[src/rtl/elevator_dispatcher.sv]
// ============================================================================
// Module   : elevator_dispatcher
// Brief    : SCAN-policy request dispatcher that latches calls, tracks the car floor and
//            issues the 2-bit up/down motion command, with a timed door dwell per stop.
// Revision : 1.0 - initial release
// ============================================================================
`default_nettype none

module elevator_dispatcher #(
    parameter  int FLOORS      = 4,
    parameter  int DOOR_CYCLES = 8,
    localparam int FW          = $clog2(FLOORS)
) (
    input  logic              clk,
    input  logic              rst,
    input  logic [FLOORS-1:0] call_req,
    input  logic              floor_step,
    output logic [1:0]        upDown,
    output logic [FW-1:0]     cur_floor,
    output logic [FLOORS-1:0] pending,
    output logic              door_open,
    output logic              fault
);

    localparam int          CW       = $clog2(DOOR_CYCLES + 1);
    localparam logic [CW-1:0] C_DLOAD = CW'(DOOR_CYCLES - 1);
    localparam logic [FW-1:0] C_TOP   = FW'(FLOORS - 1);
    localparam logic [1:0]  C_STOP   = 2'b00;
    localparam logic [1:0]  C_UP     = 2'b01;
    localparam logic [1:0]  C_DOWN   = 2'b10;

    typedef enum logic [1:0] {
        S_IDLE      = 2'd0,
        S_MOVE_UP   = 2'd1,
        S_MOVE_DOWN = 2'd2,
        S_DOOR      = 2'd3
    } state_t;

    state_t            r_state;
    state_t            w_state_nxt;
    logic [FW-1:0]     r_floor;
    logic [FW-1:0]     w_floor_nxt;
    logic [FLOORS-1:0] r_pending;
    logic [FLOORS-1:0] w_clear;
    logic              r_dir_up;
    logic              w_dir_up_nxt;
    logic [CW-1:0]     r_cnt;
    logic [CW-1:0]     w_cnt_nxt;
    logic              r_fault;
    logic              w_fault_nxt;
    logic [1:0]        r_updown;
    logic [1:0]        w_updown_nxt;
    logic              r_door;
    logic [FW-1:0]     w_floor_inc;
    logic [FW-1:0]     w_floor_dec;

    function automatic logic any_above(input logic [FLOORS-1:0] p, input logic [FW-1:0] f);
        logic res;
        res = 1'b0;
        for (int i = 0; i < FLOORS; i++) begin
            if (p[i] && (i > int'(f))) res = 1'b1;
        end
        return res;
    endfunction

    function automatic logic any_below(input logic [FLOORS-1:0] p, input logic [FW-1:0] f);
        logic res;
        res = 1'b0;
        for (int i = 0; i < FLOORS; i++) begin
            if (p[i] && (i < int'(f))) res = 1'b1;
        end
        return res;
    endfunction

    assign w_floor_inc = r_floor + 1'b1;
    assign w_floor_dec = r_floor - 1'b1;

    always_comb begin
        w_state_nxt  = r_state;
        w_floor_nxt  = r_floor;
        w_cnt_nxt    = r_cnt;
        w_fault_nxt  = r_fault;
        w_dir_up_nxt = r_dir_up;
        w_updown_nxt = C_STOP;
        w_clear      = '0;

        case (r_state)
            S_IDLE: begin
                if (floor_step) w_fault_nxt = 1'b1;
                if (r_pending != '0) begin
                    if (r_pending[r_floor])
                        w_state_nxt = S_DOOR;
                    else if (r_dir_up)
                        w_state_nxt = any_above(r_pending, r_floor) ? S_MOVE_UP : S_MOVE_DOWN;
                    else
                        w_state_nxt = any_below(r_pending, r_floor) ? S_MOVE_DOWN : S_MOVE_UP;
                end
            end
            S_MOVE_UP: begin
                if (floor_step) begin
                    if (r_floor == C_TOP) begin
                        w_fault_nxt = 1'b1;
                        w_state_nxt = S_IDLE;
                    end else begin
                        w_floor_nxt = w_floor_inc;
                        if (r_pending[w_floor_inc])
                            w_state_nxt = S_DOOR;
                        else if (!any_above(r_pending, w_floor_inc))
                            w_state_nxt = S_IDLE;
                    end
                end
            end
            S_MOVE_DOWN: begin
                if (floor_step) begin
                    if (r_floor == '0) begin
                        w_fault_nxt = 1'b1;
                        w_state_nxt = S_IDLE;
                    end else begin
                        w_floor_nxt = w_floor_dec;
                        if (r_pending[w_floor_dec])
                            w_state_nxt = S_DOOR;
                        else if (!any_below(r_pending, w_floor_dec))
                            w_state_nxt = S_IDLE;
                    end
                end
            end
            default: begin
                if (floor_step) w_fault_nxt = 1'b1;
                if (r_cnt == '0)
                    w_state_nxt = S_IDLE;
                else
                    w_cnt_nxt = r_cnt - 1'b1;
            end
        endcase

        // Dwell timer is loaded only on the entering edge, so re-presses cannot extend it.
        if (w_state_nxt == S_DOOR && r_state != S_DOOR)
            w_cnt_nxt = C_DLOAD;

        // The serviced floor is masked on entry and throughout the dwell.
        if (w_state_nxt == S_DOOR || r_state == S_DOOR)
            w_clear = FLOORS'(1) << w_floor_nxt;

        if (w_state_nxt == S_MOVE_UP) begin
            w_updown_nxt = C_UP;
            w_dir_up_nxt = 1'b1;
        end else if (w_state_nxt == S_MOVE_DOWN) begin
            w_updown_nxt = C_DOWN;
            w_dir_up_nxt = 1'b0;
        end
    end

    always_ff @(posedge clk or posedge rst) begin
        if (rst) begin
            r_state   <= S_IDLE;
            r_floor   <= '0;
            r_pending <= '0;
            r_dir_up  <= 1'b1;
            r_cnt     <= '0;
            r_fault   <= 1'b0;
            r_updown  <= C_STOP;
            r_door    <= 1'b0;
        end else begin
            r_state   <= w_state_nxt;
            r_floor   <= w_floor_nxt;
            r_pending <= (r_pending | call_req) & ~w_clear;
            r_dir_up  <= w_dir_up_nxt;
            r_cnt     <= w_cnt_nxt;
            r_fault   <= w_fault_nxt;
            r_updown  <= w_updown_nxt;
            r_door    <= (w_state_nxt == S_DOOR);
        end
    end

    assign upDown    = r_updown;
    assign cur_floor = r_floor;
    assign pending   = r_pending;
    assign door_open = r_door;
    assign fault     = r_fault;

endmodule

`default_nettype wire

[config.mk]
export PLATFORM = asap7
export DESIGN_NAME = elevator_dispatcher
export DESIGN_NICKNAME = d
export VERILOG_FILES = /design/src/rtl/elevator_dispatcher.sv
export SDC_FILE = /design/constraint.sdc
export NUM_CORES = 1
export LEC_CHECK = 0
export BUFFER_PORTS_ARGS = -buffer_cell BUFx4_ASAP7_75t_R
export CORE_MARGIN = 2
export CORE_UTILIZATION = 57
export CORNER = WC
export DETAILED_ROUTE_END_ITERATION = 6
export GPL_ROUTABILITY_DRIVEN = 0
export PLACE_DENSITY = 0.8
export SLEW_MARGIN = 20
export SYNTH_ARGS = -nofsm -noshare
export SYNTH_HDL_FRONTEND = slang
export SYNTH_SLANG_ARGS = --single-unit
[constraint.sdc]
# times in ps, capacitances in fF
create_clock -name clk -period 520 [get_ports clk]
set_clock_uncertainty 5 [all_clocks]
set_input_delay 104 -clock clk [delete_from_list [all_inputs] [get_ports clk]]
set_output_delay 104 -clock clk [all_outputs]
set_load 5 [all_outputs]
[asap7_excerpts/config.mk]
# From asap7/config.mk (excerpt)
# A value set with ?= is a default, which the design's own settings replace.
export DONT_USE_CELLS          = *x1p*_ASAP7* *xp*_ASAP7*
export DONT_USE_CELLS          += SDF* ICG*
export PLACE_DENSITY ?= 0.60
export MIN_ROUTING_LAYER       ?= M2
export MIN_CLK_ROUTING_LAYER   ?= M4
export MAX_ROUTING_LAYER       ?= M7
[asap7_excerpts/tech.lef]
# From asap7/lef/asap7_tech_1x_201209.lef (excerpt)
LAYER M2
  TYPE ROUTING ;
  DIRECTION HORIZONTAL ;
  WIDTH 0.018 ;
  PITCH 0.045 0.036 ;
END M2
LAYER M3
  TYPE ROUTING ;
  DIRECTION VERTICAL ;
  PITCH 0.036 ;
  WIDTH 0.018 ;
END M3
LAYER M4
  TYPE ROUTING ;
  DIRECTION HORIZONTAL ;
  PITCH 0.048 ;
  WIDTH 0.024 ;
END M4
LAYER M5
  TYPE ROUTING ;
  DIRECTION VERTICAL ;
  PITCH 0.048 ;
  WIDTH 0.024 ;
END M5
LAYER M6
  TYPE ROUTING ;
  DIRECTION HORIZONTAL ;
  PITCH 0.064 ;
  WIDTH 0.032 ;
END M6
LAYER M7
  TYPE ROUTING ;
  DIRECTION VERTICAL ;
  PITCH 0.064 ;
  WIDTH 0.032 ;
  TYPE ROUTING ;
  DIRECTION VERTICAL ;
END M7
# From asap7/lef/asap7sc7p5t_28_R_1x_220121a.lef (excerpt)
SITE asap7sc7p5t
  CLASS CORE ;
  SIZE 0.054 BY 0.270 ;
END asap7sc7p5t
[asap7_excerpts/setRC.tcl]
# From asap7/setRC.tcl (excerpt)
# kohm/um and fF/um, for estimates until the routed wires are extracted.
set_layer_rc -layer M2 -resistance 4.62311E-02 -capacitance 1.84542E-01
set_layer_rc -layer M3 -resistance 3.63251E-02 -capacitance 1.53955E-01
set_layer_rc -layer M4 -resistance 2.03083E-02 -capacitance 1.89434E-01
set_layer_rc -layer M5 -resistance 1.93005E-02 -capacitance 1.71593E-01
set_layer_rc -layer M6 -resistance 1.18619E-02 -capacitance 1.76146E-01
set_layer_rc -layer M7 -resistance 1.25311E-02 -capacitance 1.47030E-01
set_wire_rc -signal -resistance 3.23151E-02 -capacitance 1.73323E-01
set_wire_rc -clock -resistance 5.13971E-02 -capacitance 1.44549E-01
[asap7_excerpts/cells.lib]
/* An excerpt, not the whole library; the values are those that the flow read. Cells: for some kinds
   of gate, the type with the most instances after synthesis. It also covers part of the worst setup
   path after layout. Delay tables are given for some arcs of that path, cut to the rows and columns
   near its slews and loads. Of an arc's conditions, only those that set its delay on the path are
   kept. Further tables are examples, with their first few index points only. Units and nominal
   conditions, the same in each file, are given once. Everything else is left out. */
/* asap7/lib/NLDM/asap7sc7p5t_AO_RVT_SS_nldm_211120.lib.gz */
library (asap7sc7p5t_AO_RVT_SS_nldm_211120) {
  delay_model : table_lookup;
  capacitive_load_unit (1,ff);
  leakage_power_unit : "1pW";
  time_unit : "1ps";
  voltage_unit : "1V";
  input_threshold_pct_fall : 50;
  input_threshold_pct_rise : 50;
  nom_temperature : 100;
  nom_voltage : 0.63;
  output_threshold_pct_fall : 50;
  output_threshold_pct_rise : 50;
  slew_lower_threshold_pct_fall : 10;
  slew_lower_threshold_pct_rise : 10;
  slew_upper_threshold_pct_fall : 90;
  slew_upper_threshold_pct_rise : 90;
  operating_conditions (PVT_0P63V_100C) {
    process : 1;
    temperature : 100;
    voltage : 0.63;
  }
  lu_table_template (delay_template_7x7_x1) {
    variable_1 : input_net_transition;
    variable_2 : total_output_net_capacitance;
  }
  cell (AO21x1_ASAP7_75t_R) {
    area : 0.08748;
    leakage_power () {
      value : 1595.57;
    }
    pin (Y) {
      direction : output;
      function : "(A1 * A2) + (B)";
      max_capacitance : 46.08;
      timing () {
        related_pin : "A1";
        timing_sense : positive_unate;
        timing_type : combinational;
        cell_rise (delay_template_7x7_x1) {
          index_1 ("80, 160");
          index_2 ("0.72, 1.44, 2.88");
          values ( \
            "39.0299, 44.3527, 54.1674", \
            "48.1095, 53.6806, 63.6344" \
          );
        }
      }
    }
    pin (A1) {
      direction : input;
      capacitance : 0.514506;
    }
    pin (A2) {
      direction : input;
      capacitance : 0.528252;
    }
    pin (B) {
      direction : input;
      capacitance : 0.529141;
    }
  }
  cell (AOI22x1_ASAP7_75t_R) {
    area : 0.1458;
    pin (Y) {
      direction : output;
      function : "(!A1 * !B1) + (!A1 * !B2) + (!A2 * !B1) + (!A2 * !B2)";
      max_capacitance : 46.08;
      timing () {
        related_pin : "A2";
        timing_sense : negative_unate;
        timing_type : combinational;
        when : "(A1 * !B1 * B2)";
        cell_rise (delay_template_7x7_x1) {
          index_1 ("20, 40, 80");
          index_2 ("2.88, 5.76");
          values ( \
            "35.1798, 53.6467", \
            "41.4506, 60.0123", \
            "52.9793, 72.7937" \
          );
        }
      }
    }
    pin (A1) {
      direction : input;
      capacitance : 0.987656;
    }
    pin (A2) {
      direction : input;
      capacitance : 1.12209;
    }
    pin (B1) {
      direction : input;
      capacitance : 0.901128;
    }
    pin (B2) {
      direction : input;
      capacitance : 1.03835;
    }
  }
}
/* asap7/lib/NLDM/asap7sc7p5t_INVBUF_RVT_SS_nldm_220122.lib.gz */
library (asap7sc7p5t_INVBUF_RVT_SS_nldm_211120) {
  lu_table_template (delay_template_7x7_x1) {
    variable_1 : input_net_transition;
    variable_2 : total_output_net_capacitance;
  }
  cell (BUFx3_ASAP7_75t_R) {
    area : 0.08748;
    pin (Y) {
      direction : output;
      function : "A";
      max_capacitance : 92.16;
      timing () {
        related_pin : "A";
        timing_sense : positive_unate;
        timing_type : combinational;
        cell_fall (delay_template_7x7_x1) {
          index_1 ("40, 80");
          index_2 ("2.88, 5.76, 11.52");
          values ( \
            "40.4033, 46.0787, 56.0753", \
            "51.3206, 57.2445, 67.4644" \
          );
        }
      }
    }
    pin (A) {
      direction : input;
      capacitance : 0.587707;
    }
  }
  cell (INVx1_ASAP7_75t_R) {
    area : 0.04374;
    leakage_power () {
      value : 707.158;
    }
    pin (Y) {
      direction : output;
      function : "!A";
      max_capacitance : 46.08;
    }
    pin (A) {
      direction : input;
      capacitance : 0.578766;
    }
  }
}
/* asap7/lib/NLDM/asap7sc7p5t_OA_RVT_SS_nldm_211120.lib.gz */
library (asap7sc7p5t_OA_RVT_SS_nldm_211120) {
  lu_table_template (delay_template_7x7_x1) {
    variable_1 : input_net_transition;
    variable_2 : total_output_net_capacitance;
  }
  cell (OA211x2_ASAP7_75t_R) {
    area : 0.11664;
    pin (Y) {
      direction : output;
      function : "(A1 * B * C) + (A2 * B * C)";
      max_capacitance : 92.16;
      timing () {
        related_pin : "B";
        timing_sense : positive_unate;
        timing_type : combinational;
        when : "(A1 * A2 * C)";
        cell_fall (delay_template_7x7_x1) {
          index_1 ("5, 10, 20");
          index_2 ("1.44, 2.88, 5.76");
          values ( \
            "52.6754, 58.8834, 68.6641", \
            "54.3689, 60.5942, 70.3764", \
            "57.5715, 63.7942, 73.5612" \
          );
        }
      }
    }
    pin (A1) {
      direction : input;
      capacitance : 0.452518;
    }
    pin (A2) {
      direction : input;
      capacitance : 0.481403;
    }
    pin (B) {
      direction : input;
      capacitance : 0.364942;
    }
    pin (C) {
      direction : input;
      capacitance : 0.375156;
    }
  }
}
/* asap7/lib/NLDM/asap7sc7p5t_SEQ_RVT_SS_nldm_220123.lib */
library (asap7sc7p5t_SEQ_RVT_SS_nldm_220123) {
  lu_table_template (delay_template_7x7) {
    variable_1 : input_net_transition;
    variable_2 : total_output_net_capacitance;
  }
  power_lut_template (passive_power_template_7x1) {
    variable_1 : input_transition_time;
  }
  cell (DFFASRHQNx1_ASAP7_75t_R) {
    area : 0.37908;
    leakage_power () {
      value : 4004.39;
    }
    pin (QN) {
      direction : output;
      function : "IQN";
      max_capacitance : 46.08;
      timing () {
        related_pin : "CLK";
        timing_sense : non_unate;
        timing_type : rising_edge;
        cell_fall (delay_template_7x7) {
          index_1 ("20, 40, 80");
          index_2 ("1.44, 2.88");
          values ( \
            "95.2297, 109.433", \
            "102.134, 116.347", \
            "113.186, 127.4" \
          );
        }
      }
    }
    pin (CLK) {
      direction : input;
      capacitance : 0.433982;
      internal_power () {
        when : "(!D * !RESETN * !SETN * !QN)";
        rise_power (passive_power_template_7x1) {
          index_1 ("5, 10");
          values ( \
            "0.212268, 0.210696" \
          );
        }
      }
    }
    pin (D) {
      direction : input;
      capacitance : 0.527811;
    }
    pin (RESETN) {
      direction : input;
      capacitance : 0.704025;
    }
    pin (SETN) {
      direction : input;
      capacitance : 1.02641;
    }
    ff (IQN,IQNN) {
      clear : "!SETN";
      clocked_on : "CLK";
      next_state : "!D";
      preset : "!RESETN";
    }
  }
}
/* asap7/lib/NLDM/asap7sc7p5t_SIMPLE_RVT_SS_nldm_211120.lib.gz */
library (asap7sc7p5t_SIMPLE_RVT_SS_nldm_211120) {
  lu_table_template (delay_template_7x7_x1) {
    variable_1 : input_net_transition;
    variable_2 : total_output_net_capacitance;
  }
  cell (AND2x2_ASAP7_75t_R) {
    area : 0.08748;
    leakage_power () {
      value : 2258.46;
    }
    pin (Y) {
      direction : output;
      function : "(A * B)";
      max_capacitance : 92.16;
      timing () {
        related_pin : "A";
        timing_sense : positive_unate;
        timing_type : combinational;
        cell_rise (delay_template_7x7_x1) {
          index_1 ("10, 20");
          index_2 ("1.44, 2.88, 5.76");
          values ( \
            "29.7593, 35.4373, 45.4499", \
            "32.3821, 38.0424, 48.0519" \
          );
        }
      }
    }
    pin (A) {
      direction : input;
      capacitance : 0.447496;
    }
    pin (B) {
      direction : input;
      capacitance : 0.490388;
    }
  }
  cell (OR2x2_ASAP7_75t_R) {
    area : 0.08748;
    pin (Y) {
      direction : output;
      function : "(A) + (B)";
      max_capacitance : 92.16;
      timing () {
        related_pin : "B";
        timing_sense : positive_unate;
        timing_type : combinational;
        cell_fall (delay_template_7x7_x1) {
          index_1 ("40, 80");
          index_2 ("1.44, 2.88");
          values ( \
            "45.0362, 50.2291", \
            "54.9314, 60.3567" \
          );
        }
      }
    }
    pin (A) {
      direction : input;
      capacitance : 0.473034;
    }
    pin (B) {
      direction : input;
      capacitance : 0.486821;
    }
  }
}
== Yosys cells after proc, flatten, opt, wreduce, memory -nomap -nowiden ==
Index checks and enable logic that the tools add are counted.
Operators by class
  add/subtract/negate cells: 3
  multiply operators: 0
  divide/modulo/power cells: 0
  $lt $le $gt $ge: 15
  equality and inequality tests: 12
  shifts and indexed selects: 1
  multiplexer cells: 68
  bitwise operators: 3
  reduce and logical (&&, ||, !) cells: 22
Operators by type and width (number)
  2-bit 2-to-1 mux: 20
  1-bit 2-to-1 mux: 38
  4-bit 2-to-1 mux: 4
  1-bit logical AND: 13
  2-bit equality test, second input constant: 5
  2-bit by 3-bit less-than comparator with 1-bit output, second input constant: 3
  2-bit greater-than comparator, first input constant: 4
  1-bit by 2-bit less-than comparator with 1-bit output, first input constant: 4
  1-bit binary-select mux with 2-bit select: 3
  2-bit != test, second input constant: 3
  2-bit one-hot mux with 3 select lines: 1
  4-bit AND: 1
  2-bit by 1-bit equality test with 1-bit output, second input constant: 2
  1-bit by 2-bit greater-than comparator with 1-bit output, first input constant: 2
  2-bit logical NOT: 2
  4-bit logical NOT: 1
  2-bit less-than comparator, first input constant: 2
  2-bit by 1-bit != test with 1-bit output, second input constant: 2
  4-bit NOT: 1
  4-bit bitwise OR: 1
  2-bit one-hot mux with 2 select lines: 1
  4-bit nonzero test: 1
  1-bit by 2-bit left shift with 4-bit output, first input constant: 1
  4-bit by 1-bit subtractor with 4-bit output, second input constant: 1
  other kinds (8): 8
Word-level totals
  register bits after elaboration: 17
  latch bits: 0
  bits in writable memories: 0
  memory bits (read-only): 0
  input port bits: 7
  output and inout port bits: 10
  word-level logic and storage cells: 132
  memories: 0

== Longest topological paths before layout ==
  word-level depth: 20
  depth in mapped cells: 9
  depth with buffers taken out: 7

== Worst setup path after synthesis ==
No wires, ideal clock.
  path kind: flip-flop to flip-flop
  start point: register r_floor[1], in the netlist cur_floor[1]
  end point: register r_cnt[1]
  setup time: 33.8 ps
  arrival: 440.8 ps
  data required time: 481.2 ps
  slack: 40.4 ps
  stages on the path, launching flop included: 9
  path buffers: 1
  period minus slack after synthesis: 479.6 ps
  cells stage by stage: DFFASRHQNx1 BUFx2 AOI21x1 AOI211x1 AO221x1 AO21x1 AOI22x1 AO21x1 AND2x2
On the way
  word-level cells in the longest chain between the ends: 19
  elaborated cells between the ends (all ways): 82
  those cells by class: add/sub (2); order compare (12); eq/ne (4); mux (49); reduce/logical (15)
RTL lines
  from (decl): line 41  | logic [FW-1:0] r_floor;
  from (signal assigned): line 165  | r_floor <= w_floor_nxt;
  2-bit by 1-bit subtractor with 2-bit output or 2-bit by 1-bit adder with 2-bit output (tied branches): line 76, 75
  1-bit by 2-bit less-than comparator with 1-bit output or 1-bit by 2-bit greater-than comparator with 1-bit output (tied branches): line 70, 61
  1-bit logical AND (on tied branches): line 70, 61
  1-bit 2-to-1 mux (on tied branches) (3 in series): line 70, 61
  1-bit 2-to-1 mux (on tied branches): line 120, 106
  1-bit 2-to-1 mux (on tied branches): line 115, 101
  1-bit 2-to-1 mux (on tied branches): line 114, 100
  1-bit 2-to-1 mux: line 87  | case (r_state)
  2-bit 2-to-1 mux (on tied branches): line 122, 108
  2-bit 2-to-1 mux (on tied branches): line 120, 106
  2-bit 2-to-1 mux (on tied branches): line 115, 101
  2-bit 2-to-1 mux (on tied branches): line 114, 100
  2-bit one-hot mux with 3 select lines *: line 87
  2-bit equality test *: line 137  | if (w_state_nxt == S_DOOR && r_state != S_DOOR)
  1-bit logical AND *: line 137
  2-bit by 1-bit != test with 1-bit output (no source line)
  2-bit AND reduction (no source line)
  to (signal assigned): line 168  | r_cnt <= w_cnt_nxt;
  to (decl): line 47  | logic [CW-1:0] r_cnt;
Mark *: on every way between the ends. The rest lies on a longest branch, timed or not. The select of a mux whose other input is x is not followed.
A chain may end at the register's enable or synchronous reset.

== Final worst setup path ==
Ends and elaborated chain as after synthesis.

== Use of the excerpt's cells after synthesis ==
Cells by type
  INVx1: number 19, area 0.831 µm²
  DFFASRHQNx1: number 17, area 6.444 µm²
  AO21x1: number 11, area 0.962 µm²
  AND2x2: number 10, area 0.875 µm²
  OA211x2: number 4, area 0.467 µm²
  OR2x2: number 3, area 0.262 µm²
  AOI22x1: number 2, area 0.292 µm²
  BUFx3: number 1, area 0.087 µm²
  types not in the excerpt (22): number 65, area 7.130 µm²
  all cells: number 132, area 17.350 µm²

== Worst setup path after layout, arc by arc ==
Loads are pin plus wire capacitance. Wire resistance can move a delay away from a plain table lookup.
Start of the path
  path kind: flip-flop to flip-flop
  launch clock arrival: 68.2 ps
Arc by arc
  DFFASRHQNx1: pins CLK -> QN, transitions rise -> fall, wire delay to the input 0.0 ps, input transition 52.0 ps, load capacitance 1.91 fF, cell delay 110.0 ps, arrival at the output 178.2 ps
  BUFx3: pins A -> Y, transitions fall -> fall, wire delay to the input 0.1 ps, input transition 50.6 ps, load capacitance 10.43 fF, cell delay 57.0 ps, arrival at the output 235.3 ps
  OR2x2: pins B -> Y, transitions fall -> fall, wire delay to the input 0.4 ps, input transition 44.2 ps, load capacitance 0.44 fF, cell delay 42.4 ps, arrival at the output 278.1 ps
  OA211x2: pins B -> Y, transitions fall -> fall, wire delay to the input 0.0 ps, input transition 15.0 ps, load capacitance 1.85 fF, cell delay 57.7 ps, arrival at the output 335.8 ps
  AO21x1: pins B -> Y, transitions fall -> fall, wire delay to the input 0.2 ps, input transition 26.5 ps, load capacitance 0.60 fF, cell delay 35.7 ps, arrival at the output 371.7 ps
  AO21x1: pins A1 -> Y, transitions fall -> fall, wire delay to the input 0.0 ps, input transition 14.4 ps, load capacitance 1.71 fF, cell delay 38.4 ps, arrival at the output 410.1 ps
  AOI22x1: pins A2 -> Y, transitions fall -> rise, wire delay to the input 0.1 ps, input transition 25.1 ps, load capacitance 5.72 fF, cell delay 54.7 ps, arrival at the output 465.0 ps
  AO21x1: pins A1 -> Y, transitions rise -> rise, wire delay to the input 0.5 ps, input transition 97.2 ps, load capacitance 0.62 fF, cell delay 40.2 ps, arrival at the output 505.7 ps
  AND2x2: pins A -> Y, transitions rise -> rise, wire delay to the input 0.1 ps, input transition 17.8 ps, load capacitance 0.64 fF, cell delay 28.6 ps, arrival at the output 534.4 ps
End of the path
  arrival: 534.4 ps
  data required time: 558.9 ps
  slack: 24.5 ps

==> impl_metrics.json <==
{
  "synth_comb_area_leader": "compound AO/OA/AOI/OAI gates",
  "cts_tree": "done",
  "p_leak_nw": 192,
  "cp_cell_sequence": "BUFx3 > OR2x2 > OA211x2 > AO21x1 > AO21x1 > AOI22x1 > AO21x1 > AND2x2",
  "ys_seq_area_frac": 0.371,
  "finalSetupViolCount": 0,
  "path_class": "reg2reg",
  "finalInstanceArea_um2": 20.8,
  "finalNonFillerCells": 205,
  "drc": 0,
  "top_layer_used": "M5",
  "grtUsageTotal": 0.0452,
  "post_drt_wl_per_cell_um": 1.55,
  "die_h_um": 9.52,
  "synthAdderAreaFrac": 0.00756,
  "end_kind": "flop",
  "rows": 19,
  "drv_cap": 0,
  "clkTransAtPathRegs_ps": 53,
  "maxSlewViolCount": 0,
  "power.switching_mw": 0.112,
  "synth_cells": 132,
  "drtIter0Drc": 45,
  "avgSynthCellArea_um2": 0.131,
  "root_buffer": "BUFx2",
  "start_util": 0.620,
  "post-route-min-period_ps": 495,
  "tns_ps": 0,
  "area_growth_syn_to_layout_pct": 20.0,
  "dieArea_um2": 90.6,
  "power_density_nw_per_um2": 11800,
  "internal_power_mw": 0.134,
  "dpl-instance-area_um2": 20.5,
  "cpMostUsedCell": "AO21x1",
  "finalPower_mw": 0.246,
  "synth_xor_area_frac": 0,
  "outcome": "finished, final reports clean",
  "cts_buffer_depth": 2,
  "yosysMostFrequentCell": "INVx1",
  "nNetsFinal": 175,
  "htree_num_levels": 1,
  "comb_power_share": 0.691,
  "critPathBufInv": 1,
  "seqPwrFrac": 0.243,
  "hold_class": "in2reg",
  "drive_above_1_share": 0.359,
  "cts_setup_buffers": 0,
  "worst_path_largest_cell_delay_ps": 110,
  "period_share": 0.953,
  "rsz0062_at_grt": "no",
  "place_hpwl_um": 256,
  "pwr-share-clk": 0.066,
  "ys_types": 30,
  "relSlewSlack": 0.304,
  "cp_max_fo": 14,
  "crit_arrival_ps": 534,
  "core_um2": 28.0,
  "drt-m2-wl_um": 116,
  "first_pass_iters": 2,
  "ir_drop_uv": 6080,
  "ys_async_sr_fraction": 1.00,
  "synth_top_area_share": 0.371,
  "crit_path_start_kind": "flop",
  "diodes": 0,
  "crit_family": "compound AO/OA/AOI/OAI gates",
  "synthesis.area_um2": 17.4,
  "synth.area.top_cells": "DFFASRHQNx1 (37%), AO21x1 (5.5%), AND2x2 (5.0%)",
  "worst_slew_pin_slew_ps": 223,
  "dp.cells": 201,
  "hold_buffers": 0,
  "synth_seq_cells": 17,
  "grt_overflow_total": 0,
  "slowest_stage": "DFFASRHQNx1",
  "route.m3.wl_um": 158,
  "die_x_um": 9.52,
  "finalHoldViolCount": 0,
  "cts_resized": 0,
  "cts_buffers": 3,
  "synth_flop_cell": "DFFASRHQNx1",
  "vias_per_cell": 6.17,
  "crit_required_ps": 559,
  "synthTopCellsByCount": "INVx1 (19), DFFASRHQNx1 (17), AO21x1 (11)",
  "pin_count": 17,
  "numClockSinks": 17,
  "dr_total_vias": 1264,
  "max_freq_mhz": 2020,
  "port_buffers": 16,
  "swShare": 0.455,
  "totalWireLength_um": 318,
  "antenna_left": 0,
  "m4WireLength_um": 40,
  "grt_max_degree": 18,
  "yosys.area.top_type": "DFFASRHQNx1",
  "synth_simple_gate_area_frac": 0.222,
  "grt_pass1_wl_um": 536,
  "synth_compound_area_frac": 0.299,
  "grt_pass1_vias": 1176,
  "finish.utilization": 0.744,
  "clk_latency_ps": 69,
  "yosysWarnings": 1
}
[metal layers]
metal	vias up	global-route usage
M5	0	0.00825
M3	81	0.0908
M1	499	-
M4	7	0.0236
M6	0	0
M2	677	0.0968
M7	-	0
[placed cells by master (no fill, tap or decap), drive strengths merged, types with 5 or more instances in the layout]
master     instances
OA21               6
AND3               5
DFFASRHQN         17
BUF               25
INV               22
AND2              10
NAND2              7
NOR2               5
TIEHI             17
OAI21              5
AO21              11
OR3                9
[final timing paths]
| check | end | slack, ps | cells past startpoint | startpoint |
|---|---|---|---|---|
| setup reg to reg | r_cnt[1] | 25 | 8 | cur_floor[1] |
| hold / removal | pending[2] | 67 | 2 | call_req[2] |
| hold reg to reg | fault | 75 | 1 | fault |
| min in group asynchronous | r_state[1] | 89 | 2 | rst |
| setup / recovery | r_cnt[1] | 25 | 8 | cur_floor[1] |
| max in group asynchronous | r_dir_up | 324 | 2 | rst |
[layout make-up]
cell class	instances	area (um2)
Clock buffer	3	0.219
Clock inverter	1	0.0875
Fill cell	153	7.16
Inverter	21	0.948
Multi-Input combinational cell	86	9.17
Sequential cell	17	6.44
Tap cell	38	1.11
Tie cell	17	0.744
Timing Repair Buffer	22	2.10
[worst register-to-register path, stage delays in order (launching register included)]
cell	delay, ps
DFFASRHQNx1	110
BUFx3	57
OR2x2	43
OA211x2	58
AO21x1	36
AO21x1	38
AOI22x1	55
AO21x1	41
AND2x2	29
[per-stage QoR]
step                      setup slack [ps]  hold slack [ps]
after floorplan                       40.4             72.6
after global placement                40.7             75.6
after detailed placement              32.1             76.6
final                                 24.5             66.7
after global routing                  15.3             61.8
after CTS                             22.8             65.9
[sequential cells by signal, summed over array words and instances, names as in the netlist]
| register | count |
|---|---|
| fault | 1 |
| upDown | 2 |
| door_open | 1 |
| cur_floor | 2 |
| r_state | 2 |
| r_cnt | 4 |
| pending | 4 |
| r_dir_up | 1 |
[kinds of logic after synthesis]
group	after synthesis
buffers and inverters	28
AND/OR/NAND/NOR	42
adder cells (fa/ha/maj)	1
AO/OA/AOI/OAI	43
other	1
flip-flops	17
[power groups by stage]
stage / combinational (mW) / clock [mW] / sequential (mW)
floorplan: 0.151 / 0 / 0.0570
global placement: 0.169 / 0 / 0.0608
detailed placement: 0.170 / 0 / 0.0609
CTS: 0.171 / 0.0165 / 0.0599
global route: 0.178 / 0.0175 / 0.0608
finish: 0.170 / 0.0163 / 0.0598
No activity file was read; power rests on OpenSTA's default activity.
